This design was run with modified .lib files in place of the original ASAP7 PDK's. Gate delays, capacitances and power were changed (see the excerpt below), so these are not the results of the original ASAP7. The PDK's .lef, .gds and wire RC files are unchanged.

<file path="config.mk">
export PLATFORM = asap7
export DESIGN_NAME = vga_sync_ctrl
export DESIGN_NICKNAME = d
export VERILOG_FILES = /design/src/rtl/vga_timing_pkg.sv /design/src/rtl/pix_tick_gen.sv /design/src/rtl/vga_sync_ctrl.sv
export SDC_FILE = /design/constraint.sdc
export NUM_CORES = 1
export LEC_CHECK = 0
export BUFFER_PORTS_ARGS = -buffer_cell BUFx2_ASAP7_75t_R
export CAP_MARGIN = 20
export CORE_MARGIN = 1
export CORE_UTILIZATION = 35
export CORNER = TC
export DETAILED_ROUTE_END_ITERATION = 6
export PLACE_DENSITY = 0.66
export SLEW_MARGIN = 20
export SYNTH_ARGS = -nofsm -noshare
export SYNTH_HDL_FRONTEND = slang
export SYNTH_SLANG_ARGS = --single-unit
export TC_NLDM_LIB_FILES = /design/modified/asap7sc7p5t_AO_RVT_TT_nldm_211120.lib /design/modified/asap7sc7p5t_INVBUF_RVT_TT_nldm_220122.lib /design/modified/asap7sc7p5t_OA_RVT_TT_nldm_211120.lib /design/modified/asap7sc7p5t_SIMPLE_RVT_TT_nldm_211120.lib /design/modified/asap7sc7p5t_SEQ_RVT_TT_nldm_220123.lib
</file>
<file path="constraint.sdc">
# times in ps, capacitances in fF
create_clock -name clk -period 419 [get_ports clk]
set_clock_uncertainty 5 [all_clocks]
set_input_delay 62.85 -clock clk [delete_from_list [all_inputs] [get_ports clk]]
set_output_delay 62.85 -clock clk [all_outputs]
set_load 3 [all_outputs]
</file>
<file path="src/rtl/vga_timing_pkg.sv">
// rtl/vga_timing_pkg.sv - VGA timing defaults, totals helpers and control-state encoding
package vga_timing_pkg;

   localparam int DIV_DEF    = 4;
   localparam int H_VIS_DEF  = 640;
   localparam int H_FP_DEF   = 16;
   localparam int H_SYNC_DEF = 96;
   localparam int H_BP_DEF   = 48;
   localparam int V_VIS_DEF  = 480;
   localparam int V_FP_DEF   = 10;
   localparam int V_SYNC_DEF = 2;
   localparam int V_BP_DEF   = 33;

   typedef enum logic [1:0] {
      IDLE  = 2'd0,
      RUN   = 2'd1,
      DRAIN = 2'd2
   } ctrl_state_e;

   function automatic int h_tot(input int vis, input int fp, input int sync, input int bp);
      return vis + fp + sync + bp;
   endfunction

   function automatic int v_tot(input int vis, input int fp, input int sync, input int bp);
      return vis + fp + sync + bp;
   endfunction

endpackage

</file>
<file path="src/rtl/pix_tick_gen.sv">
// rtl/pix_tick_gen.sv - divides clk into a one-cycle pixel enable every DIV cycles
module pix_tick_gen #(
   parameter int DIV = 4
) (
   input  logic clk,
   input  logic clr_n,
   input  logic run,
   output logic pix_tick
);

   localparam int            CW      = $clog2(DIV);
   localparam logic [CW-1:0] CNT_MAX = CW'(DIV - 1);

   logic [CW-1:0] cnt_q, cnt_d;

   always_comb begin
      cnt_d = '0;
      if (run && cnt_q != CNT_MAX) begin
         cnt_d = cnt_q + 1'b1;
      end
   end

   always_ff @(posedge clk) begin
      if (!clr_n) begin
         cnt_q <= '0;
      end else begin
         cnt_q <= cnt_d;
      end
   end

   assign pix_tick = run && (cnt_q == CNT_MAX);

endmodule

</file>
<file path="src/rtl/vga_sync_ctrl.sv">
// rtl/vga_sync_ctrl.sv - VGA run/drain control, h/v counters, sync, display enable and markers
module vga_sync_ctrl
   import vga_timing_pkg::*;
#(
   parameter int DIV    = DIV_DEF,
   parameter int H_VIS  = H_VIS_DEF,
   parameter int H_FP   = H_FP_DEF,
   parameter int H_SYNC = H_SYNC_DEF,
   parameter int H_BP   = H_BP_DEF,
   parameter int V_VIS  = V_VIS_DEF,
   parameter int V_FP   = V_FP_DEF,
   parameter int V_SYNC = V_SYNC_DEF,
   parameter int V_BP   = V_BP_DEF
) (
   input  logic       clk,
   input  logic       clr_n,
   input  logic       en,
   output logic       pix_tick,
   output logic       hsync,
   output logic       vsync,
   output logic       de,
   output logic [9:0] hc,
   output logic [9:0] vc,
   output logic       line_start,
   output logic       frame_start,
   output logic       busy
);

   localparam int H_TOT = h_tot(H_VIS, H_FP, H_SYNC, H_BP);
   localparam int V_TOT = v_tot(V_VIS, V_FP, V_SYNC, V_BP);

   if (H_TOT > 1024) begin : g_h_tot_chk
      $error("H_TOT exceeds the 10-bit column counter");
   end
   if (V_TOT > 1024) begin : g_v_tot_chk
      $error("V_TOT exceeds the 10-bit line counter");
   end
   if (DIV < 2) begin : g_div_chk
      $error("DIV must be at least 2");
   end

   localparam logic [9:0] H_LAST  = 10'(H_TOT - 1);
   localparam logic [9:0] V_LAST  = 10'(V_TOT - 1);
   localparam logic [9:0] H_VIS_W = 10'(H_VIS);
   localparam logic [9:0] V_VIS_W = 10'(V_VIS);
   localparam logic [9:0] HS_BEG  = 10'(H_VIS + H_FP);
   localparam logic [9:0] HS_END  = 10'(H_VIS + H_FP + H_SYNC);
   localparam logic [9:0] VS_BEG  = 10'(V_VIS + V_FP);
   localparam logic [9:0] VS_END  = 10'(V_VIS + V_FP + V_SYNC);

   ctrl_state_e state_q, state_d;
   logic [9:0]  hc_q, hc_d, vc_q, vc_d;
   logic        hsync_q, hsync_d, vsync_q, vsync_d, de_q, de_d, busy_q, busy_d;
   logic        line_start_q, line_start_d, frame_start_q, frame_start_d;
   logic        running, live, first, wrap_h, wrap_f;

   pix_tick_gen #(.DIV(DIV)) u_pix_tick_gen (
      .clk      (clk),
      .clr_n    (clr_n),
      .run      (running),
      .pix_tick (pix_tick)
   );

   assign running = (state_q != IDLE);
   assign wrap_h  = pix_tick && (hc_q == H_LAST);
   assign wrap_f  = wrap_h && (vc_q == V_LAST);

   always_comb begin
      state_d = state_q;
      case (state_q)
         IDLE:    if (en) state_d = RUN;
         RUN:     if (!en) state_d = DRAIN;
         DRAIN: begin
            if (en)          state_d = RUN;
            else if (wrap_f) state_d = IDLE;
         end
         default: state_d = IDLE;
      endcase
   end

   always_comb begin
      hc_d = hc_q;
      vc_d = vc_q;
      if (pix_tick) begin
         if (wrap_h) begin
            hc_d = '0;
            vc_d = (vc_q == V_LAST) ? '0 : vc_q + 10'd1;
         end else begin
            hc_d = hc_q + 10'd1;
         end
      end

      // Outputs are computed from next-cycle values so they line up with hc/vc;
      // the first IDLE cycle and the final DRAIN edge are both excluded by live.
      live          = running && (state_d != IDLE);
      first         = running && !busy_q;
      busy_d        = live;
      de_d          = live && (hc_d < H_VIS_W) && (vc_d < V_VIS_W);
      hsync_d       = !((hc_d >= HS_BEG) && (hc_d < HS_END));
      vsync_d       = !((vc_d >= VS_BEG) && (vc_d < VS_END));
      line_start_d  = live && (wrap_h || first);
      frame_start_d = live && (wrap_f || first);
   end

   always_ff @(posedge clk) begin
      if (!clr_n) begin
         state_q       <= IDLE;
         hc_q          <= '0;
         vc_q          <= '0;
         hsync_q       <= 1'b1;
         vsync_q       <= 1'b1;
         de_q          <= 1'b0;
         busy_q        <= 1'b0;
         line_start_q  <= 1'b0;
         frame_start_q <= 1'b0;
      end else begin
         state_q       <= state_d;
         hc_q          <= hc_d;
         vc_q          <= vc_d;
         hsync_q       <= hsync_d;
         vsync_q       <= vsync_d;
         de_q          <= de_d;
         busy_q        <= busy_d;
         line_start_q  <= line_start_d;
         frame_start_q <= frame_start_d;
      end
   end

   assign hc          = hc_q;
   assign vc          = vc_q;
   assign hsync       = hsync_q;
   assign vsync       = vsync_q;
   assign de          = de_q;
   assign busy        = busy_q;
   assign line_start  = line_start_q;
   assign frame_start = frame_start_q;

endmodule

</file>
<file path="asap7_excerpts/config.mk">
# Some lines of asap7/config.mk
# A value set with ?= is a default, which the design's own settings replace.
export DONT_USE_CELLS          = *x1p*_ASAP7* *xp*_ASAP7*
export DONT_USE_CELLS          += SDF* ICG*
export PLACE_DENSITY ?= 0.60
export MIN_ROUTING_LAYER       ?= M2
export MIN_CLK_ROUTING_LAYER   ?= M4
export MAX_ROUTING_LAYER       ?= M7
</file>
<file path="asap7_excerpts/tech.lef">
# Some lines of asap7/lef/asap7_tech_1x_201209.lef
LAYER M1
  TYPE ROUTING ;
  DIRECTION VERTICAL ;
  PITCH 0.036 ;
  WIDTH 0.018 ;
END M1
LAYER M2
  TYPE ROUTING ;
  DIRECTION HORIZONTAL ;
  WIDTH 0.018 ;
  PITCH 0.045 0.036 ;
END M2
LAYER M3
  TYPE ROUTING ;
  DIRECTION VERTICAL ;
  PITCH 0.036 ;
  WIDTH 0.018 ;
END M3
LAYER M4
  TYPE ROUTING ;
  DIRECTION HORIZONTAL ;
  PITCH 0.048 ;
  WIDTH 0.024 ;
END M4
LAYER M5
  TYPE ROUTING ;
  DIRECTION VERTICAL ;
  PITCH 0.048 ;
  WIDTH 0.024 ;
END M5
LAYER M6
  TYPE ROUTING ;
  DIRECTION HORIZONTAL ;
  PITCH 0.064 ;
  WIDTH 0.032 ;
END M6
LAYER M7
  TYPE ROUTING ;
  DIRECTION VERTICAL ;
  PITCH 0.064 ;
  WIDTH 0.032 ;
  TYPE ROUTING ;
  DIRECTION VERTICAL ;
END M7
# Some lines of asap7/lef/asap7sc7p5t_28_R_1x_220121a.lef
SITE asap7sc7p5t
  CLASS CORE ;
  SIZE 0.054 BY 0.270 ;
END asap7sc7p5t
</file>
<file path="asap7_excerpts/setRC.tcl">
# Some lines of asap7/setRC.tcl
# Resistance in kohm and capacitance in fF, per um of wire. Final timing uses extracted values instead.
set_layer_rc -layer M2 -resistance 4.62311E-02 -capacitance 1.84542E-01
set_layer_rc -layer M3 -resistance 3.63251E-02 -capacitance 1.53955E-01
set_layer_rc -layer M4 -resistance 2.03083E-02 -capacitance 1.89434E-01
set_layer_rc -layer M5 -resistance 1.93005E-02 -capacitance 1.71593E-01
set_layer_rc -layer M6 -resistance 1.18619E-02 -capacitance 1.76146E-01
set_layer_rc -layer M7 -resistance 1.25311E-02 -capacitance 1.47030E-01
set_wire_rc -signal -resistance 3.23151E-02 -capacitance 1.73323E-01
set_wire_rc -clock -resistance 5.13971E-02 -capacitance 1.44549E-01
</file>
<file path="asap7_excerpts/modified/cells.lib">
/* modified .lib (not the original values) */
/* Excerpt of the modified library that the flow read. It holds, for a selection of cell families,
   the type with the most instances after synthesis (run 1). It also covers part of the worst setup
   path after layout (run 1). Delay tables are given for some arcs of that path, cut to the rows and
   columns near its slews and loads. The other tables are samples, cut to their first index points.
   Units and nominal conditions, the same in each file, are given once. Other cells, attributes and
   tables are omitted. */
/* /design/modified/asap7sc7p5t_AO_RVT_TT_nldm_211120.lib (modified) */
library (asap7sc7p5t_AO_RVT_TT_nldm_211120) {
  delay_model : table_lookup;
  capacitive_load_unit (1,ff);
  leakage_power_unit : "1pW";
  time_unit : "1ps";
  voltage_unit : "1V";
  input_threshold_pct_fall : 50;
  input_threshold_pct_rise : 50;
  nom_voltage : 0.7;
  output_threshold_pct_fall : 50;
  output_threshold_pct_rise : 50;
  slew_lower_threshold_pct_fall : 10;
  slew_lower_threshold_pct_rise : 10;
  slew_upper_threshold_pct_fall : 90;
  slew_upper_threshold_pct_rise : 90;
  lu_table_template (delay_template_7x7_x1) {
    variable_1 : input_net_transition;
    variable_2 : total_output_net_capacitance;
  }
  cell (AO21x1_ASAP7_75t_R) {
    area : 0.08748;
    leakage_power () {
      value : 58.2398;
    }
    pin (Y) {
      direction : output;
      function : "(A1 * A2) + (B)";
      max_capacitance : 46.08;
      timing () {
        related_pin : "A1";
        timing_sense : positive_unate;
        timing_type : combinational;
        cell_rise (delay_template_7x7_x1) {
          index_1 ("5, 10, 20");
          index_2 ("0.72, 1.44");
          values ( \
            "13.1262, 15.7026", \
            "13.9984, 16.5735", \
            "15.6005, 18.1784" \
          );
        }
      }
    }
    pin (A1) {
      direction : input;
      capacitance : 0.483742;
    }
    pin (A2) {
      direction : input;
      capacitance : 0.495917;
    }
    pin (B) {
      direction : input;
      capacitance : 0.496541;
    }
  }
}
/* /design/modified/asap7sc7p5t_INVBUF_RVT_TT_nldm_220122.lib (modified) */
library (asap7sc7p5t_INVBUF_RVT_TT_nldm_211120) {
  lu_table_template (delay_template_7x7_x1) {
    variable_1 : input_net_transition;
    variable_2 : total_output_net_capacitance;
  }
  power_lut_template (power_template_7x7_x1) {
    variable_1 : input_transition_time;
    variable_2 : total_output_net_capacitance;
  }
  cell (BUFx2_ASAP7_75t_R) {
    area : 0.0729;
    leakage_power () {
      value : 109.141;
    }
    pin (Y) {
      direction : output;
      function : "A";
      max_capacitance : 92.16;
      timing () {
        related_pin : "A";
        timing_sense : positive_unate;
        timing_type : combinational;
        cell_rise (delay_template_7x7_x1) {
          index_1 ("5, 10");
          index_2 ("1.44, 2.88, 5.76");
          values ( \
            "13.3685, 15.9859, 20.7024", \
            "14.7718, 17.3342, 22.1371" \
          );
        }
      }
      internal_power () {
        related_pin : "A";
        rise_power (power_template_7x7_x1) {
          index_1 ("5, 10, 20");
          index_2 ("1.44, 2.88");
          values ( \
            "0.218979, 0.229451", \
            "0.214386, 0.223989", \
            "0.204827, 0.210957" \
          );
        }
      }
    }
    pin (A) {
      direction : input;
      capacitance : 0.491537;
    }
  }
  cell (INVx1_ASAP7_75t_R) {
    area : 0.04374;
    leakage_power () {
      value : 22.5099;
    }
    pin (Y) {
      direction : output;
      function : "!A";
      max_capacitance : 46.08;
      timing () {
        related_pin : "A";
        timing_sense : negative_unate;
        timing_type : combinational;
        cell_rise (delay_template_7x7_x1) {
          index_1 ("5, 10, 20");
          index_2 ("0.72, 1.44, 2.88");
          values ( \
            "8.28858, 11.8095, 18.6906", \
            "10.4392, 13.9391, 20.7755", \
            "13.9118, 18.3223, 25.3975" \
          );
        }
      }
    }
    pin (A) {
      direction : input;
      capacitance : 0.421551;
    }
  }
}
/* /design/modified/asap7sc7p5t_OA_RVT_TT_nldm_211120.lib (modified) */
library (asap7sc7p5t_OA_RVT_TT_nldm_211120) {
  lu_table_template (delay_template_7x7_x1) {
    variable_1 : input_net_transition;
    variable_2 : total_output_net_capacitance;
  }
  cell (OA21x2_ASAP7_75t_R) {
    area : 0.10206;
    leakage_power () {
      value : 144.036;
    }
    pin (Y) {
      direction : output;
      function : "(A1 * B) + (A2 * B)";
      max_capacitance : 92.16;
      timing () {
        related_pin : "A1";
        timing_sense : positive_unate;
        timing_type : combinational;
        cell_rise (delay_template_7x7_x1) {
          index_1 ("5, 10");
          index_2 ("1.44, 2.88, 5.76");
          values ( \
            "15.7762, 18.5345, 23.3221", \
            "16.9137, 19.6702, 24.4518" \
          );
        }
      }
    }
    pin (A1) {
      direction : input;
      capacitance : 0.382732;
    }
    pin (A2) {
      direction : input;
      capacitance : 0.403575;
    }
    pin (B) {
      direction : input;
      capacitance : 0.395131;
    }
  }
}
/* /design/modified/asap7sc7p5t_SIMPLE_RVT_TT_nldm_211120.lib (modified) */
library (asap7sc7p5t_SIMPLE_RVT_TT_nldm_211120) {
  lu_table_template (delay_template_7x7_x1) {
    variable_1 : input_net_transition;
    variable_2 : total_output_net_capacitance;
  }
  power_lut_template (power_template_7x7_x1) {
    variable_1 : input_transition_time;
    variable_2 : total_output_net_capacitance;
  }
  cell (AND3x1_ASAP7_75t_R) {
    area : 0.08748;
    leakage_power () {
      value : 47.3572;
    }
    pin (Y) {
      direction : output;
      function : "(A * B * C)";
      max_capacitance : 46.08;
      timing () {
        related_pin : "C";
        timing_sense : positive_unate;
        timing_type : combinational;
        cell_rise (delay_template_7x7_x1) {
          index_1 ("10, 20");
          index_2 ("0.72, 1.44, 2.88");
          values ( \
            "23.0702, 26.6254, 32.7634", \
            "24.734, 28.2799, 34.4031" \
          );
        }
      }
      internal_power () {
        related_pin : "C";
        rise_power (power_template_7x7_x1) {
          index_1 ("5, 10, 20");
          index_2 ("0.72, 1.44, 2.88");
          values ( \
            "0.186531, 0.194667, 0.203413", \
            "0.180397, 0.188161, 0.196959", \
            "0.171354, 0.178398, 0.182768" \
          );
        }
      }
    }
    pin (A) {
      direction : input;
      capacitance : 0.424624;
    }
    pin (B) {
      direction : input;
      capacitance : 0.398171;
    }
    pin (C) {
      direction : input;
      capacitance : 0.397649;
    }
  }
  cell (NAND2x1_ASAP7_75t_R) {
    area : 0.08748;
    leakage_power () {
      value : 38.3189;
    }
    pin (Y) {
      direction : output;
      function : "(!A) + (!B)";
      max_capacitance : 46.08;
      timing () {
        related_pin : "B";
        timing_sense : negative_unate;
        timing_type : combinational;
        cell_rise (delay_template_7x7_x1) {
          index_1 ("10, 20, 40");
          index_2 ("0.72, 1.44");
          values ( \
            "7.41826, 9.61308", \
            "9.71513, 12.2493", \
            "12.9764, 16.434" \
          );
        }
      }
    }
    pin (A) {
      direction : input;
      capacitance : 0.722834;
    }
    pin (B) {
      direction : input;
      capacitance : 0.722942;
    }
  }
  cell (NOR2x1_ASAP7_75t_R) {
    area : 0.08748;
    leakage_power () {
      value : 66.4709;
    }
    pin (Y) {
      direction : output;
      function : "(!A * !B)";
      max_capacitance : 46.08;
      timing () {
        related_pin : "A";
        timing_sense : negative_unate;
        timing_type : combinational;
        cell_rise (delay_template_7x7_x1) {
          index_1 ("5, 10, 20");
          index_2 ("0.72, 1.44");
          values ( \
            "6.93212, 9.02769", \
            "8.05518, 10.1673", \
            "9.83828, 12.1885" \
          );
        }
      }
    }
    pin (A) {
      direction : input;
      capacitance : 0.761034;
    }
    pin (B) {
      direction : input;
      capacitance : 0.773057;
    }
  }
  cell (OR3x1_ASAP7_75t_R) {
    area : 0.08748;
    leakage_power () {
      value : 58.284;
    }
    pin (Y) {
      direction : output;
      function : "(A) + (B) + (C)";
      max_capacitance : 46.08;
      timing () {
        related_pin : "C";
        timing_sense : positive_unate;
        timing_type : combinational;
        cell_fall (delay_template_7x7_x1) {
          index_1 ("20, 40, 80, 160");
          index_2 ("1.44, 2.88, 5.76, 11.52");
          values ( \
            "36.8396, 43.1207, 54.0345, 74.3177", \
            "40.7863, 47.1109, 57.9939, 78.3191", \
            "46.547, 53.0913, 64.1634, 84.6028", \
            "55.1092, 62.0149, 73.4963, 94.1506" \
          );
        }
      }
    }
    pin (A) {
      direction : input;
      capacitance : 0.384481;
    }
    pin (B) {
      direction : input;
      capacitance : 0.35949;
    }
    pin (C) {
      direction : input;
      capacitance : 0.359676;
    }
  }
  cell (OR5x1_ASAP7_75t_R) {
    area : 0.11664;
    pin (Y) {
      direction : output;
      function : "(A) + (B) + (C) + (D) + (E)";
      max_capacitance : 46.08;
      timing () {
        related_pin : "E";
        timing_sense : positive_unate;
        timing_type : combinational;
        cell_fall (delay_template_7x7_x1) {
          index_1 ("10, 20, 40");
          index_2 ("2.88, 5.76");
          values ( \
            "61.8371, 74.41", \
            "63.834, 76.4049", \
            "67.2621, 79.8314" \
          );
        }
      }
    }
    pin (A) {
      direction : input;
      capacitance : 0.33583;
    }
    pin (B) {
      direction : input;
      capacitance : 0.305284;
    }
    pin (C) {
      direction : input;
      capacitance : 0.304204;
    }
    pin (D) {
      direction : input;
      capacitance : 0.304613;
    }
    pin (E) {
      direction : input;
      capacitance : 0.328864;
    }
  }
  cell (XNOR2x2_ASAP7_75t_R) {
    area : 0.16038;
    leakage_power () {
      value : 101.711;
    }
    pin (Y) {
      direction : output;
      function : "(A * B) + (!A * !B)";
      max_capacitance : 92.16;
      timing () {
        related_pin : "A";
        timing_sense : positive_unate;
        timing_type : combinational;
        when : "B";
        cell_rise (delay_template_7x7_x1) {
          index_1 ("5, 10, 20");
          index_2 ("1.44, 2.88");
          values ( \
            "14.5237, 16.9748", \
            "15.2894, 17.7402", \
            "16.7805, 19.2231" \
          );
        }
      }
    }
    pin (A) {
      direction : input;
      capacitance : 0.700312;
    }
    pin (B) {
      direction : input;
      capacitance : 0.677051;
    }
  }
}
/* /design/modified/asap7sc7p5t_SEQ_RVT_TT_nldm_220123.lib (modified) */
library (asap7sc7p5t_SEQ_RVT_TT_nldm_220123) {
  lu_table_template (delay_template_7x7) {
    variable_1 : input_net_transition;
    variable_2 : total_output_net_capacitance;
  }
  power_lut_template (passive_power_template_7x1) {
    variable_1 : input_transition_time;
  }
  cell (DFFHQNx1_ASAP7_75t_R) {
    area : 0.2916;
    leakage_power () {
      value : 89.5974;
    }
    pin (QN) {
      direction : output;
      function : "IQN";
      max_capacitance : 46.08;
      timing () {
        related_pin : "CLK";
        timing_sense : non_unate;
        timing_type : rising_edge;
        cell_fall (delay_template_7x7) {
          index_1 ("10, 20");
          index_2 ("1.44, 2.88");
          values ( \
            "57.0795, 66.1446", \
            "60.6469, 69.7102" \
          );
        }
      }
    }
    pin (CLK) {
      direction : input;
      capacitance : 0.356052;
      internal_power () {
        when : "(!D * !QN)";
        fall_power (passive_power_template_7x1) {
          index_1 ("5, 10, 20");
          values ( \
            "0.849279, 0.844199, 0.835469" \
          );
        }
      }
    }
    pin (D) {
      direction : input;
      capacitance : 0.419117;
    }
    ff (IQN,IQNN) {
      clocked_on : "CLK";
      next_state : "!D";
    }
  }
}
</file>
(results with the modified .lib)
# [Cells and area after synthesis (run 1), for the excerpt's cell types]
[synth_cell_usage] cell="DFFHQNx1" count=30 total_area_um2=8.748
[synth_cell_usage] cell="INVx1" count=30 total_area_um2=1.312
[synth_cell_usage] cell="BUFx2" count=24 total_area_um2=1.750
[synth_cell_usage] cell="AND3x1" count=16 total_area_um2=1.400
[synth_cell_usage] cell="NAND2x1" count=14 total_area_um2=1.225
[synth_cell_usage] cell="OR3x1" count=11 total_area_um2=0.962
[synth_cell_usage] cell="OA21x2" count=7 total_area_um2=0.714
[synth_cell_usage] cell="OR5x1" count=5 total_area_um2=0.583
[synth_cell_usage] cell="NOR2x1" count=5 total_area_um2=0.437
[synth_cell_usage] cell="AO21x1" count=4 total_area_um2=0.350
[synth_cell_usage] cell="XNOR2x2" count=3 total_area_um2=0.481
[synth_cell_usage] cell="types not in the excerpt (14)" count=48 total_area_um2=5.395
[synth_cell_usage] cell="all cells" count=197 total_area_um2=23.357

# [Slew, load and delay along the final worst setup path (run 1)]
# Extracted parasitics: loads include the wires, and delays are computed at the effective capacitance, not at the whole load.
[layout_path_start] path_type="register -> register" launch_clock_arrival_ps=35.9
[layout_arcs] cell="DFFHQNx1" arc="CLK -> QN" edge_in_out="rise -> fall" wire_delay_in_ps=0.0 in_slew_ps=19.6 fanout=5 load_cap_fF=2.55 arc_delay_ps=67.4 t_out_ps=103.3
[layout_arcs] cell="OR4x1" arc="A -> Y" edge_in_out="fall -> fall" wire_delay_in_ps=0.2 in_slew_ps=36.2 fanout=3 load_cap_fF=1.83 arc_delay_ps=48.0 t_out_ps=151.5
[layout_arcs] cell="OR3x1" arc="C -> Y" edge_in_out="fall -> fall" wire_delay_in_ps=0.2 in_slew_ps=23.8 fanout=6 load_cap_fF=3.18 arc_delay_ps=44.8 t_out_ps=196.5
[layout_arcs] cell="OR5x1" arc="E -> Y" edge_in_out="fall -> fall" wire_delay_in_ps=0.5 in_slew_ps=31.4 fanout=6 load_cap_fF=3.91 arc_delay_ps=70.1 t_out_ps=267.0
[layout_arcs] cell="OR3x1" arc="C -> Y" edge_in_out="fall -> fall" wire_delay_in_ps=0.5 in_slew_ps=42.5 fanout=3 load_cap_fF=2.14 arc_delay_ps=44.2 t_out_ps=311.7
[layout_arcs] cell="NAND2x1" arc="B -> Y" edge_in_out="fall -> rise" wire_delay_in_ps=0.1 in_slew_ps=23.9 fanout=1 load_cap_fF=0.46 arc_delay_ps=9.4 t_out_ps=321.2
[layout_arcs] cell="AND3x1" arc="C -> Y" edge_in_out="rise -> rise" wire_delay_in_ps=0.0 in_slew_ps=14.8 fanout=1 load_cap_fF=0.52 arc_delay_ps=22.9 t_out_ps=344.1
[layout_capture] arrival_time_ps=344.1 required_ps=437.8 setup_slack_ps=93.7

(results with the modified .lib)
==> results of run 1 <==
## where the power goes
part           leakage, nW  switching [W]  internal, W   total (W)
sequential            2.57    0.000000618     0.000127    0.000127
clock                0.673      0.0000252    0.0000346   0.0000598
combinational         9.94     0.00000252   0.00000382  0.00000634
## path summary, 6_finish.rpt
check                                        startpoint                      end  slack (ps)
worst max-delay path                              hc[0]                    vc[3]          94
worst min-delay path                                 en               state_q[1]          34
worst max register to register                    hc[0]                    vc[3]          94
worst min register to register  u_pix_tick_gen.cnt_q[0]  u_pix_tick_gen.cnt_q[0]          56
## layer usage
| layer | routed length (microns) | share of wire (%) | GRT usage [%] | up-vias |
|---|---|---|---|---|
| M1 | - | - | - | 651 |
| M5 | 13 | 3.2 | 1.721 | 0 |
| M7 | 0 | 0 | 0 | - |
| M2 | 182 | 45 | 12.32 | 798 |
| M4 | 33 | 8.1 | 2.337 | 17 |
| M6 | 0 | 0 | 0 | 0 |
| M3 | 175 | 43 | 8.916 | 64 |
## cell usage in the layout, fill, tap and decap left out, drive strengths merged
master and n:
AND5 3, AND4 3, OA31 1, AOI21 1, NOR3 4, NAND2 14
XOR2 1, OR4 5, OAI21 1, NAND3 2, AND3 16, BUF 36
INV 31, AO21 4, OR3 11, XNOR2 3, OR2 8, NOR2 5
OR5 5, OA21 7, DFFHQN 30, OA211 5, AO211 1, AND2 10
## flip-flops by register name (all words and copies together), names as in the netlist
name and flops:
frame_start 1, state_q 2, hsync 1, u_pix_tick_gen.cnt_q 2, line_start 1, vc 10
busy 1, hc 10, vsync 1, de 1
## critical path, cell delays in order (launching register included)
cell and delay (ps):
DFFHQNx1_ASAP7_75t_R 67, OR4x1_ASAP7_75t_R 48, OR3x1_ASAP7_75t_R 45, OR5x1_ASAP7_75t_R 70, OR3x1_ASAP7_75t_R 44, NAND2x1_ASAP7_75t_R 9
AND3x1_ASAP7_75t_R 23
## cells by family after synthesis
| group | Yosys count |
|---|---|
| AND/OR/NAND/NOR | 86 |
| flip-flops | 30 |
| buffers and inverters | 57 |
| AO/OA/AOI/OAI | 20 |
| XOR/XNOR | 4 |
## metrics by stage
stage               cells  setup WS, ps
finish                265         93.72
global route          265         84.98
CTS                   265         94.69
detailed placement    257         92.64
global placement      257         96.90
floorplan             197         107.4
## final cells by class
type | count | area [sq um]
fill | 343 | 37.50
multi-input combinational | 110 | 11.28
sequential | 30 | 8.748
timing repair buffer | 29 | 2.114
tap | 58 | 1.691
inverter | 30 | 1.312
clock buffer | 7 | 0.6853
clock inverter | 1 | 0.08748
==> tab_implementation.tex, run 1 <==
\begin{tabular}{lr}
\hline
Metric & Value \\
\hline
\multicolumn{2}{l}{\textbf{Power and ir drop}} \\
\quad Total power draw & 0.0001935 W \\
\quad Power per cell area & 7463 nW/um\^{}2 \\
\quad Leakage power & 13.18 nW \\
\quad Peak supply drop & 1.693 mV \\
\multicolumn{2}{l}{\textbf{Clock tree}} \\
\quad Clock tree from TritonCTS & done \\
\quad Clock net sink count & 30 \\
\quad Hold-fix buffers at CTS & 0 \\
\quad \# H-tree levels & 2 \\
\quad Resize count post-CTS & 0 \\
\quad Clock root cell & BUFx2\_ASAP7\_75t\_R \\
\quad Clock slew at reported path FFs & 20 ps \\
\quad Clock tree buffer depth & 2 \\
\quad TritonCTS Buffers & 5 \\
\quad Post-CTS Repair Setup Buffers & 0 \\
\quad Source-to-sink clock delay at the later pin of the worst-skew pair & 37 ps \\
\multicolumn{2}{l}{\textbf{Worst setup path}} \\
\quad Largest driver fanout on the critical path & 6 \\
\quad Arrival time of data at the critical path endpoint & 344 ps \\
\quad Worst reg2reg path depth & 6 \\
\quad Crit start category & register \\
\quad CP Capture Type & register \\
\quad WP data required & 438 ps \\
\quad Crit path kind & reg -> reg \\
\multicolumn{2}{l}{\textbf{Finish}} \\
\quad Cell area after layout & 25.92 sq um \\
\quad Fraction of layout cells with a size suffix above 1 & 35.27\% \\
\quad Signed area change from the synthesized netlist to the final layout & 10.99\% \\
\quad Fraction of the core area covered by cells at the end of the flow & about two fifths \\
\quad Antenna diodes & 0 \\
\quad Final net count & 209 \\
\multicolumn{2}{l}{\textbf{Job}} \\
\quad Total of max-cap violations & 0 \\
\multicolumn{2}{l}{\textbf{Floorplanning}} \\
\quad Total die area & roughly 100 sq um \\
\quad Initial Utilization & roughly 37\% \\
\quad Die outline height & 10.17 microns \\
\quad I/O pin count & 30 \\
\quad Row count & 29 \\
\quad Die X-Extent & around 10 microns \\
\quad Area of the placeable core & 63.42 sq um \\
\multicolumn{2}{l}{\textbf{Route}} \\
\quad WL per Instance & 1.528 microns \\
\quad Number of iterations in the first detailed-routing pass & 3 \\
\quad Final wirelength & 405 microns \\
\quad Number of violations reported at the end of detailed-routing iteration 0 & 35 \\
\quad Number of DRC violations after detailed routing & 0 \\
\quad Mean number of vias per cell & a little under 6 \\
\quad Overall via count from detail\_route & 1530 \\
\quad Post-DRT Antenna Nets & 0 \\
\multicolumn{2}{l}{\textbf{Yosys}} \\
\quad Adder-cell share of the synthesized area & 0\% \\
\quad Simple logic cell fraction of the synthesized area & 35.58\% \\
\quad Area share of the largest cell type after synthesis & a little under two fifths \\
\quad Largest family of logic cells by synthesized area & simple AND/OR/NAND/NOR gates \\
\quad Library cells used by synthesis & 25 \\
\quad XOR/XNOR Fraction of Synth Area & roughly 2.7\% \\
\quad List of most frequent post-synthesis cells & DFFHQNx1\_ASAP7\_75t\_R (30), INVx1\_ASAP7\_75t\_R (30), BUFx2\_ASAP7\_75t\_R (24) \\
\quad Proportion of synthesized chip area in sequential cells & 37.45\% \\
\quad Average cell area after synthesis & $\sim$0.12 sq um \\
\quad Primary flip-flop cell chosen by synthesis mapping & DFFHQNx1\_ASAP7\_75t\_R \\
\quad Yosys Warn Count & 1 \\
\quad Synth Register Bits & 30 \\
\quad Synthesized instance count & 197 \\
\quad Compound-Gate Fraction of Synth Area & 9.988\% \\
\quad Top post-synthesis cells by area & DFFHQNx1\_ASAP7\_75t\_R (37\%), BUFx2\_ASAP7\_75t\_R (7.5\%), AND3x1\_ASAP7\_75t\_R (6.0\%) \\
\quad Synth Net Count & 200 \\
\quad Ys async rst share & 0\% \\
\quad Cell taking the most area after synthesis & DFFHQNx1\_ASAP7\_75t\_R \\
\quad Mapped cell area & 23.36 sq um \\
\multicolumn{2}{l}{\textbf{Timing}} \\
\quad Number of failing hold endpoints at the final stage & 0 \\
\quad WHS & roughly 34 ps \\
\quad Number of slew-limit violations in the final report & 0 \\
\quad Unrepaired setup endpoints after global routing & no \\
\quad Max transition margin & 80.67\% \\
\quad Share of the clock period used by the worst path after layout & 77.63\% \\
\quad Time the worst path needs with I/O delays and setup & 325.3 ps \\
\quad Upper clock frequency limit & 3074 MHz \\
\quad Post-route setup TNS & 0 ps \\
\quad \# setup viols final & 0 \\
\quad Slew at the pin closest to its max-slew limit & 61.85 ps \\
\multicolumn{2}{l}{\textbf{Placement}} \\
\quad RD Place Congestion & 0.4999 \\
\quad Placement-stage cell area & 25.15 sq um \\
\quad DP HPWL & between 300 and 400 microns \\
\quad Number of buffers added on ports & 29 \\
\multicolumn{2}{l}{\textbf{Global routing}} \\
\quad Number of global-route vias before repair & 1460 \\
\quad Pin count of the biggest net entering global routing & 21 \\
\quad GRT Overall Usage & roughly 5\% \\
\quad First-pass GRT wire length & 664 microns \\
\quad Remaining global-route overflow & 0 \\
\multicolumn{2}{l}{\textbf{Worst hold path}} \\
\quad Hold/Removal Path Class & in -> reg \\
\quad Worst Hold Path Cells & 3 \\
\multicolumn{2}{l}{\textbf{Status}} \\
\quad Outcome & complete, no violations \\
\hline
\end{tabular}
Note: power is estimated with default switching activity, not from simulation.
==> inputs of run 2 (changes only) <==
--- a/config.mk
+++ b/config.mk
@@ -11,7 +11,7 @@
 export CORE_UTILIZATION = 35
 export CORNER = TC
 export DETAILED_ROUTE_END_ITERATION = 6
-export PLACE_DENSITY = 0.66
+export PLACE_DENSITY = 0.67
 export SLEW_MARGIN = 20
 export SYNTH_ARGS = -nofsm -noshare
 export SYNTH_HDL_FRONTEND = slang
==> constraint.sdc (replaced) <==
# times in ps, capacitances in fF
create_clock -name clk -period 290 [get_ports clk]
set_clock_uncertainty 5 [all_clocks]
set_input_delay 43.5 -clock clk [delete_from_list [all_inputs] [get_ports clk]]
set_output_delay 43.5 -clock clk [all_outputs]
set_load 3 [all_outputs]
(results with the modified .lib)
==> run 2 against run 1 <==
Against the previous run: the flow now finishes with violations (negative setup slack); largest cell class unchanged; critical path depth grew 1; largest power group unchanged; flip-flop and latch count is the same; cell area grew 6.1%; total power grew 33%; die area is the same; clock power grew 7.0%; fmax grew 11%; sequential share of layout area shrank 1.9 points; hold slack lost 19 ps.
==> tab_implementation.tex, run 2 (synthesis gave the netlist of run 1 again) <==
\begin{tabular}{lr}
\hline
Metric & Value \\
\hline
\multicolumn{2}{l}{\textbf{Worst hold path}} \\
\quad Worst Hold Path Cells & 3 (unchanged) \\
\quad Hold/Removal Path Class & in -> reg \\
\multicolumn{2}{l}{\textbf{Route}} \\
\quad Number of iterations in the first detailed-routing pass & 2 (-1) \\
\quad Mean number of vias per cell & 5.831 (+0.99\%) \\
\quad Final wirelength & 421 microns (+4.0\%) \\
\quad M4 wire length & 31 microns (-6.1\%) \\
\quad Number of DRC violations after detailed routing & 0 (unchanged) \\
\quad Number of violations reported at the end of detailed-routing iteration 0 & 41 (+17\%) \\
\quad Routed M3 length & 200 microns (+14\%) \\
\quad Post-DRT Antenna Nets & 0 (unchanged) \\
\quad Overall via count from detail\_route & 1656 (+8.2\%) \\
\quad WL per Instance & 1.482 microns (-3.0\%) \\
\quad M2 wire length & 166 microns (-8.8\%) \\
\multicolumn{2}{l}{\textbf{Worst setup path}} \\
\quad Crit path kind & reg -> reg \\
\quad Critical path's slowest cell & DFFHQNx1\_ASAP7\_75t\_R \\
\quad CP delay by family, top & simple AND/OR/NAND/NOR gates \\
\quad Arrival time of data at the critical path endpoint & 311 ps (-33 ps) \\
\quad Worst stage delay on the critical path & 59 ps (-11 ps) \\
\quad CP Capture Type & register \\
\quad WP data required & 309 ps (-129 ps) \\
\quad Setup slack of the worst register-to-register path & -2 ps (-96 ps) \\
\quad Largest driver fanout on the critical path & 4 (-2) \\
\quad Crit start category & register \\
\quad Worst reg2reg path depth & 7 (+1) \\
\quad Cell with the most instances on the worst path & OR3x1\_ASAP7\_75t\_R \\
\quad Buffering stage count on the worst path with inverters included & 1 (+1) \\
\quad Cells traversed along the worst timing path & OR4x1 -> OR3x1 -> OR5x1 -> BUFx3 -> NOR3x1 -> OR3x1 -> AND4x1 \\
\quad Cell depth of the worst setup path & 7 (+1) \\
\multicolumn{2}{l}{\textbf{Placement}} \\
\quad Placement-stage cell area & 26.55 sq um (+5.6\%) \\
\quad Post-Place Cells & 273 (+6.2\%) \\
\quad RD Place Congestion & 0.5203 (+4.1\%) \\
\quad Number of buffers added on ports & 29 (unchanged) \\
\quad DP HPWL & 326.4 microns (+6.6\%) \\
\multicolumn{2}{l}{\textbf{Timing}} \\
\quad Slew at the pin closest to its max-slew limit & 66.31 ps (+4.460 ps) \\
\quad Final setup margin & -2.031 ps (-95.75 ps) \\
\quad Number of slew-limit violations in the final report & 0 (unchanged) \\
\quad WHS & 15.29 ps (-19.07 ps) \\
\quad Share of the clock period used by the worst path after layout & 100.7\% (+23 points) \\
\quad Time the worst path needs with I/O delays and setup & 292.0 ps (-33.25 ps) \\
\quad Upper clock frequency limit & 3424 MHz (+11\%) \\
\quad Max transition margin & 79.28\% (-1.4 points) \\
\quad Unrepaired setup endpoints after global routing & yes \\
\quad Number of failing hold endpoints at the final stage & 0 (unchanged) \\
\quad \# setup viols final & 1 (+1) \\
\multicolumn{2}{l}{\textbf{Finish}} \\
\quad Fillcell total & 346 (+0.87\%) \\
\quad Fraction of layout cells with a size suffix above 1 & 40.71\% (+5.4 points) \\
\quad Fraction of the core area covered by cells at the end of the flow & 43.38\% (+2.5 points) \\
\quad Final net count & 228 (+9.1\%) \\
\quad Signed area change from the synthesized netlist to the final layout & 17.79\% \\
\quad Commonest cells after routing, fill and taps aside & BUFx2\_ASAP7\_75t\_R (34), INVx1\_ASAP7\_75t\_R (31), DFFHQNx1\_ASAP7\_75t\_R (30) \\
\quad Cell area after layout & 27.51 sq um (+6.1\%) \\
\quad Antenna diodes & 0 (unchanged) \\
\quad Most frequent standard cell in the layout excluding fill and tap cells & BUFx2\_ASAP7\_75t\_R \\
\quad Final non-filler cell total & 284 (+7.2\%) \\
\multicolumn{2}{l}{\textbf{Floorplanning}} \\
\quad Initial Utilization & 36.83\% (unchanged) \\
\quad Area of the placeable core & 63.42 sq um (unchanged) \\
\quad Row count & 29 (unchanged) \\
\quad Die outline height & 10.17 microns (unchanged) \\
\quad I/O pin count & 30 (unchanged) \\
\quad Total die area & 103.4 sq um (unchanged) \\
\quad Die X-Extent & 10.17 microns (unchanged) \\
\multicolumn{2}{l}{\textbf{Clock tree}} \\
\quad Source-to-sink clock delay at the later pin of the worst-skew pair & 37 ps (about the same) \\
\quad Clock tree from TritonCTS & done \\
\quad Hold-fix buffers at CTS & 0 (unchanged) \\
\quad \# H-tree levels & 2 (unchanged) \\
\quad Clock root cell & BUFx2\_ASAP7\_75t\_R \\
\quad Clock slew at reported path FFs & 20 ps (about the same) \\
\quad Clock net sink count & 30 (unchanged) \\
\quad Clock tree buffer depth & 2 (unchanged) \\
\quad TritonCTS Buffers & 5 (unchanged) \\
\multicolumn{2}{l}{\textbf{Global routing}} \\
\quad GRT Overall Usage & 5.206\% (+0.069 points) \\
\quad Pin count of the biggest net entering global routing & 21 (unchanged) \\
\quad First-pass GRT wire length & 669 microns (+0.75\%) \\
\quad Number of global-route vias before repair & 1554 (+6.4\%) \\
\quad Remaining global-route overflow & 0 (unchanged) \\
\multicolumn{2}{l}{\textbf{Status}} \\
\quad Outcome & finished, violations left \\
\quad Violated checks & negative setup slack \\
\multicolumn{2}{l}{\textbf{Power and ir drop}} \\
\quad Leakage power & 16.07 nW (+22\%) \\
\quad Power per cell area & 9371 nW/um\^{}2 (+26\%) \\
\quad Peak supply drop & 1.899 mV (+12\%) \\
\multicolumn{2}{l}{\textbf{Job}} \\
\quad Total of max-cap violations & 0 (unchanged) \\
\hline
\end{tabular}
[run 2: changes by cell type in the layout (fill, tap and decap cells not counted), sizes merged]
| cell | change |
|---|---|
| BUF | +17 |
| INV | +2 |
[run 2: final timing paths]
check | to | from
max reg2reg | de | hc[2]
max | de | hc[2]
min reg2reg | u_pix_tick_gen.cnt_q[0] | u_pix_tick_gen.cnt_q[0]
min | state_q[1] | en
[run 2: layout make-up]
cell class | count | area, sq um | share of cell area, %
multi-input cells | 110 | 11.40 | 41.44
inverters | 30 | 1.312 | 4.769
repair buffers | 48 | 3.776 | 13.73
flip-flops and latches | 30 | 8.748 | 31.80
well taps | 58 | 1.691 | 6.147
clock inverters | 3 | 0.2187 | 0.7949
clock buffers | 5 | 0.3645 | 1.325
[run 2: metrics by stage]
stage | total power [W] | TNS (ps) | setup WS (ps)
2_1_floorplan | 0.0002000 | -64.30 | -20.18
3_3_place_gp | 0.0002008 | -17.80 | -5.922
3_5_place_dp | 0.0002009 | -33.24 | -10.53
4_1_cts | 0.0002585 | -0.02098 | -0.02098
5_1_grt | 0.0002623 | -27.28 | -8.323
6_report | 0.0002578 | -2.031 | -2.031
[run 2: worst register-to-register path, stage delays in order, from the launching register on]
cell	delay, ps
DFFHQNx1_ASAP7_75t_R	59
OR4x1_ASAP7_75t_R	45
OR3x1_ASAP7_75t_R	36
OR5x1_ASAP7_75t_R	57
BUFx3_ASAP7_75t_R	21
NOR3x1_ASAP7_75t_R	9
OR3x1_ASAP7_75t_R	21
AND4x1_ASAP7_75t_R	26
[run 2: timing repair]
item | in CTS | in global routing
pin swaps | 2 | 3
gates resized for setup | 1 | 1
setup endpoints to repair | 7 | 7
setup buffers | 2 | 1
gates cloned | 0 | 0
[run 2: routing by layer]
layer	global-route usage, %	share of wire, %	up-vias
M4	2.135	7.4	27
M1	-	-	689
M6	0	0	0
M7	0	0	-
M2	10.77	39	858
M5	2.477	5.5	0
M3	10.12	48	82
[run 2: report_power, final]
part / internal, W / switching, W / leakage [nW]
clock: 0.0000272 / 0.0000368 / 0.374
sequential: 0.000183 / 0.000000632 / 2.57
combinational: 0.00000611 / 0.00000410 / 13.1
==> inputs of run 3 (changes only) <==
--- a/config.mk
+++ b/config.mk
@@ -11,7 +11,7 @@
 export CORE_UTILIZATION = 35
 export CORNER = TC
 export DETAILED_ROUTE_END_ITERATION = 6
-export PLACE_DENSITY = 0.67
+export PLACE_DENSITY = 0.66
 export SLEW_MARGIN = 20
 export SYNTH_ARGS = -nofsm -noshare
 export SYNTH_HDL_FRONTEND = slang
==> constraint.sdc (replaced) <==
# times in ps, capacitances in fF
create_clock -name clk -period 319 [get_ports clk]
set_clock_uncertainty 5 [all_clocks]
set_input_delay 47.85 -clock clk [delete_from_list [all_inputs] [get_ports clk]]
set_output_delay 47.85 -clock clk [all_outputs]
set_load 0.5 [all_outputs]
(results with the modified .lib)
==> run 3 against run 2 <==
Against the previous run: the run now ends clean; total power shrank 4.2%; fmax decreased by 5.8%; die area unchanged; register-to-register slack gained 11 ps; combinational power decreased by 24%; largest power group unchanged.
==> tab_implementation.tex, run 3 (synthesis gave the netlist of run 1 again) <==
\begin{tabular}{lr}
\hline
Metric & Value \\
\hline
\multicolumn{2}{l}{\textbf{Status}} \\
\quad Outcome & complete, no violations \\
\multicolumn{2}{l}{\textbf{Clock tree}} \\
\quad Clock tree buffer depth & 2 (unchanged) \\
\quad TritonCTS Buffers & 5 (unchanged) \\
\quad Source-to-sink clock delay at the later pin of the worst-skew pair & 36 ps (about the same) \\
\quad Clock root cell & BUFx2\_ASAP7\_75t\_R \\
\quad Clock net sink count & 30 (unchanged) \\
\quad \# H-tree levels & 2 (unchanged) \\
\quad Clock tree from TritonCTS & done \\
\quad Clock slew at reported path FFs & 19 ps (about the same) \\
\multicolumn{2}{l}{\textbf{Floorplanning}} \\
\quad Die outline height & 10.17 microns (unchanged) \\
\quad Initial Utilization & 36.83\% (unchanged) \\
\quad Die X-Extent & 10.17 microns (unchanged) \\
\quad Row count & 29 (unchanged) \\
\quad Area of the placeable core & 63.42 sq um (unchanged) \\
\quad I/O pin count & 30 (unchanged) \\
\quad Total die area & 103.4 sq um (unchanged) \\
\multicolumn{2}{l}{\textbf{Route}} \\
\quad WL per Instance & 1.498 microns (+1.1\%) \\
\quad Mean number of vias per cell & 5.919 (+1.5\%) \\
\quad Number of iterations in the first detailed-routing pass & 4 (+2) \\
\quad Number of DRC violations after detailed routing & 0 (unchanged) \\
\quad Post-DRT Antenna Nets & 0 (unchanged) \\
\quad Number of violations reported at the end of detailed-routing iteration 0 & 35 (-15\%) \\
\quad Overall via count from detail\_route & 1604 (-3.1\%) \\
\quad Final wirelength & 406 microns (-3.6\%) \\
\multicolumn{2}{l}{\textbf{Finish}} \\
\quad Commonest cells after routing, fill and taps aside & BUFx2\_ASAP7\_75t\_R (34), INVx1\_ASAP7\_75t\_R (30), DFFHQNx1\_ASAP7\_75t\_R (30) \\
\quad Final net count & 216 (-5.3\%) \\
\quad Signed area change from the synthesized netlist to the final layout & 13.11\% \\
\quad Most frequent standard cell in the layout excluding fill and tap cells & BUFx2\_ASAP7\_75t\_R \\
\quad Fraction of layout cells with a size suffix above 1 & 37.09\% (-3.6 points) \\
\quad Antenna diodes & 0 (unchanged) \\
\multicolumn{2}{l}{\textbf{Worst setup path}} \\
\quad Arrival time of data at the critical path endpoint & 335 ps (+24 ps) \\
\quad Largest driver fanout on the critical path & 4 (unchanged) \\
\quad Crit path kind & reg -> reg \\
\quad Crit path from & hc[3] \\
\quad FF-to-FF End & vsync \\
\quad Setup slack of the worst register-to-register path & 9 ps (+11 ps) \\
\quad CP Capture Type & register \\
\quad WP data required & 344 ps (+35 ps) \\
\quad Crit start category & register \\
\quad Worst reg2reg path depth & 7 (unchanged) \\
\quad Critical R2R Launch & hc[3] \\
\multicolumn{2}{l}{\textbf{Timing}} \\
\quad Post-route setup TNS & 0 ps (+2.031 ps) \\
\quad Share of the clock period used by the worst path after layout & 97.20\% (-3.5 points) \\
\quad Max transition margin & 79.77\% (+0.49 points) \\
\quad \# setup viols final & 0 (-1) \\
\quad Time the worst path needs with I/O delays and setup & 310.1 ps (+18.04 ps) \\
\quad Slew at the pin closest to its max-slew limit & 64.74 ps (-1.571 ps) \\
\quad Final setup margin & 8.926 ps (+10.96 ps) \\
\quad Unrepaired setup endpoints after global routing & no \\
\quad Upper clock frequency limit & 3225 MHz (-5.8\%) \\
\quad Number of failing hold endpoints at the final stage & 0 (unchanged) \\
\quad Number of slew-limit violations in the final report & 0 (unchanged) \\
\multicolumn{2}{l}{\textbf{Worst hold path}} \\
\quad Start point of the worst min-delay path & en \\
\quad Endpoint, Worst Hold & state\_q[1] \\
\quad Hold/Removal Path Class & in -> reg \\
\quad Worst Hold Path Cells & 3 (unchanged) \\
\multicolumn{2}{l}{\textbf{Global routing}} \\
\quad Number of global-route vias before repair & 1542 (-0.77\%) \\
\quad GRT Overall Usage & 5.142\% (-0.063 points) \\
\quad First-pass GRT wire length & 678 microns (+1.3\%) \\
\quad Pin count of the biggest net entering global routing & 21 (unchanged) \\
\quad Remaining global-route overflow & 0 (unchanged) \\
\multicolumn{2}{l}{\textbf{Placement}} \\
\quad Worst-case setup slack after placement & 10.47 ps (+21.00 ps) \\
\quad RD Place Congestion & 0.5099 (-2.0\%) \\
\quad DP HPWL & 313.6 microns (-3.9\%) \\
\quad Number of buffers added on ports & 29 (unchanged) \\
\multicolumn{2}{l}{\textbf{Power and ir drop}} \\
\quad Peak supply drop & 1.609 mV (-15\%) \\
\quad Power per cell area & 9353 nW/um\^{}2 (-0.20\%) \\
\quad Leakage power & 14.28 nW (-11\%) \\
\multicolumn{2}{l}{\textbf{Job}} \\
\quad Total of max-cap violations & 0 (unchanged) \\
\hline
\end{tabular}
## run 3: changes by cell type in the layout (fill, tap and decap cells not counted)
cell / change
BUFx3_ASAP7_75t_R: -12
AND2x2_ASAP7_75t_R: +1
AND2x4_ASAP7_75t_R: -1
INVx4_ASAP7_75t_R: -2
INVx1_ASAP7_75t_R: -1
NAND2x1_ASAP7_75t_R: +1
BUFx6f_ASAP7_75t_R: +2
NAND2x2_ASAP7_75t_R: -1
## run 3: area by class of cell
type	count	area, sq um
fill	339	37.00
clock buffer	7	0.6561
timing repair buffer	36	2.726
inverter	30	1.312
sequential	30	8.748
multi-input combinational	110	11.28
tap	58	1.691
## run 3: stage by stage
step           instances  hold slack [ps]  power [W]  utilization, %  instance area [sq um]
2_1_floorplan        197            59.71  0.0001811               -                  23.36
3_3_place_gp         263            56.60  0.0001813           40.48                  25.68
3_5_place_dp         263            57.55  0.0001813           40.48                  25.68
4_1_cts              270            19.89  0.0002482           41.52                  26.33
5_1_grt              271            19.02  0.0002513           41.66                  26.42
6_report             271            21.11  0.0002471           41.66                  26.42
## run 3: where the power goes
| part | switching, W | total (W) | internal (W) |
|---|---|---|---|
| clock network | 0.0000310 | 0.0000719 | 0.0000409 |
| registers | 0.000000781 | 0.000168 | 0.000167 |
| logic | 0.00000271 | 0.00000771 | 0.00000499 |
## run 3: critical path, stage by stage, from the launching register on
cell                  delay (ps)
DFFHQNx1_ASAP7_75t_R          62
OR4x1_ASAP7_75t_R             49
OR3x1_ASAP7_75t_R             37
OR5x1_ASAP7_75t_R             64
BUFx3_ASAP7_75t_R             21
NAND2x1_ASAP7_75t_R            9
NAND3x1_ASAP7_75t_R            8
OR5x1_ASAP7_75t_R             48
## run 3: how the worst max path moves through the flow
stage | to | slack (ps) | cells past startpoint
4_1_cts | vsync | 8 | 7
5_1_grt | vsync | 0.7 | 7
3_5_place_dp | vc[3] | 10 | 6
2_1_floorplan | vc[3] | 7 | 8
3_3_place_gp | vc[3] | 16 | 6
6_report | vsync | 9 | 7
## run 3: layer usage
layer | wire (microns) | share of wire [%] | global-route usage, %
M2 | 177 | 44 | 11.86
M3 | 176 | 43 | 9.381
M4 | 39 | 9.6 | 2.458
M5 | 12 | 3.0 | 1.511
M6 | 0 | 0 | 0
M7 | 0 | 0 | 0
## run 3: what timing repair did
action	4_1_cts	5_1_grt
endpoints found under the setup margin	0	1
setup buffers	0	1
hold buffers	0	0
gates resized for setup	0	0
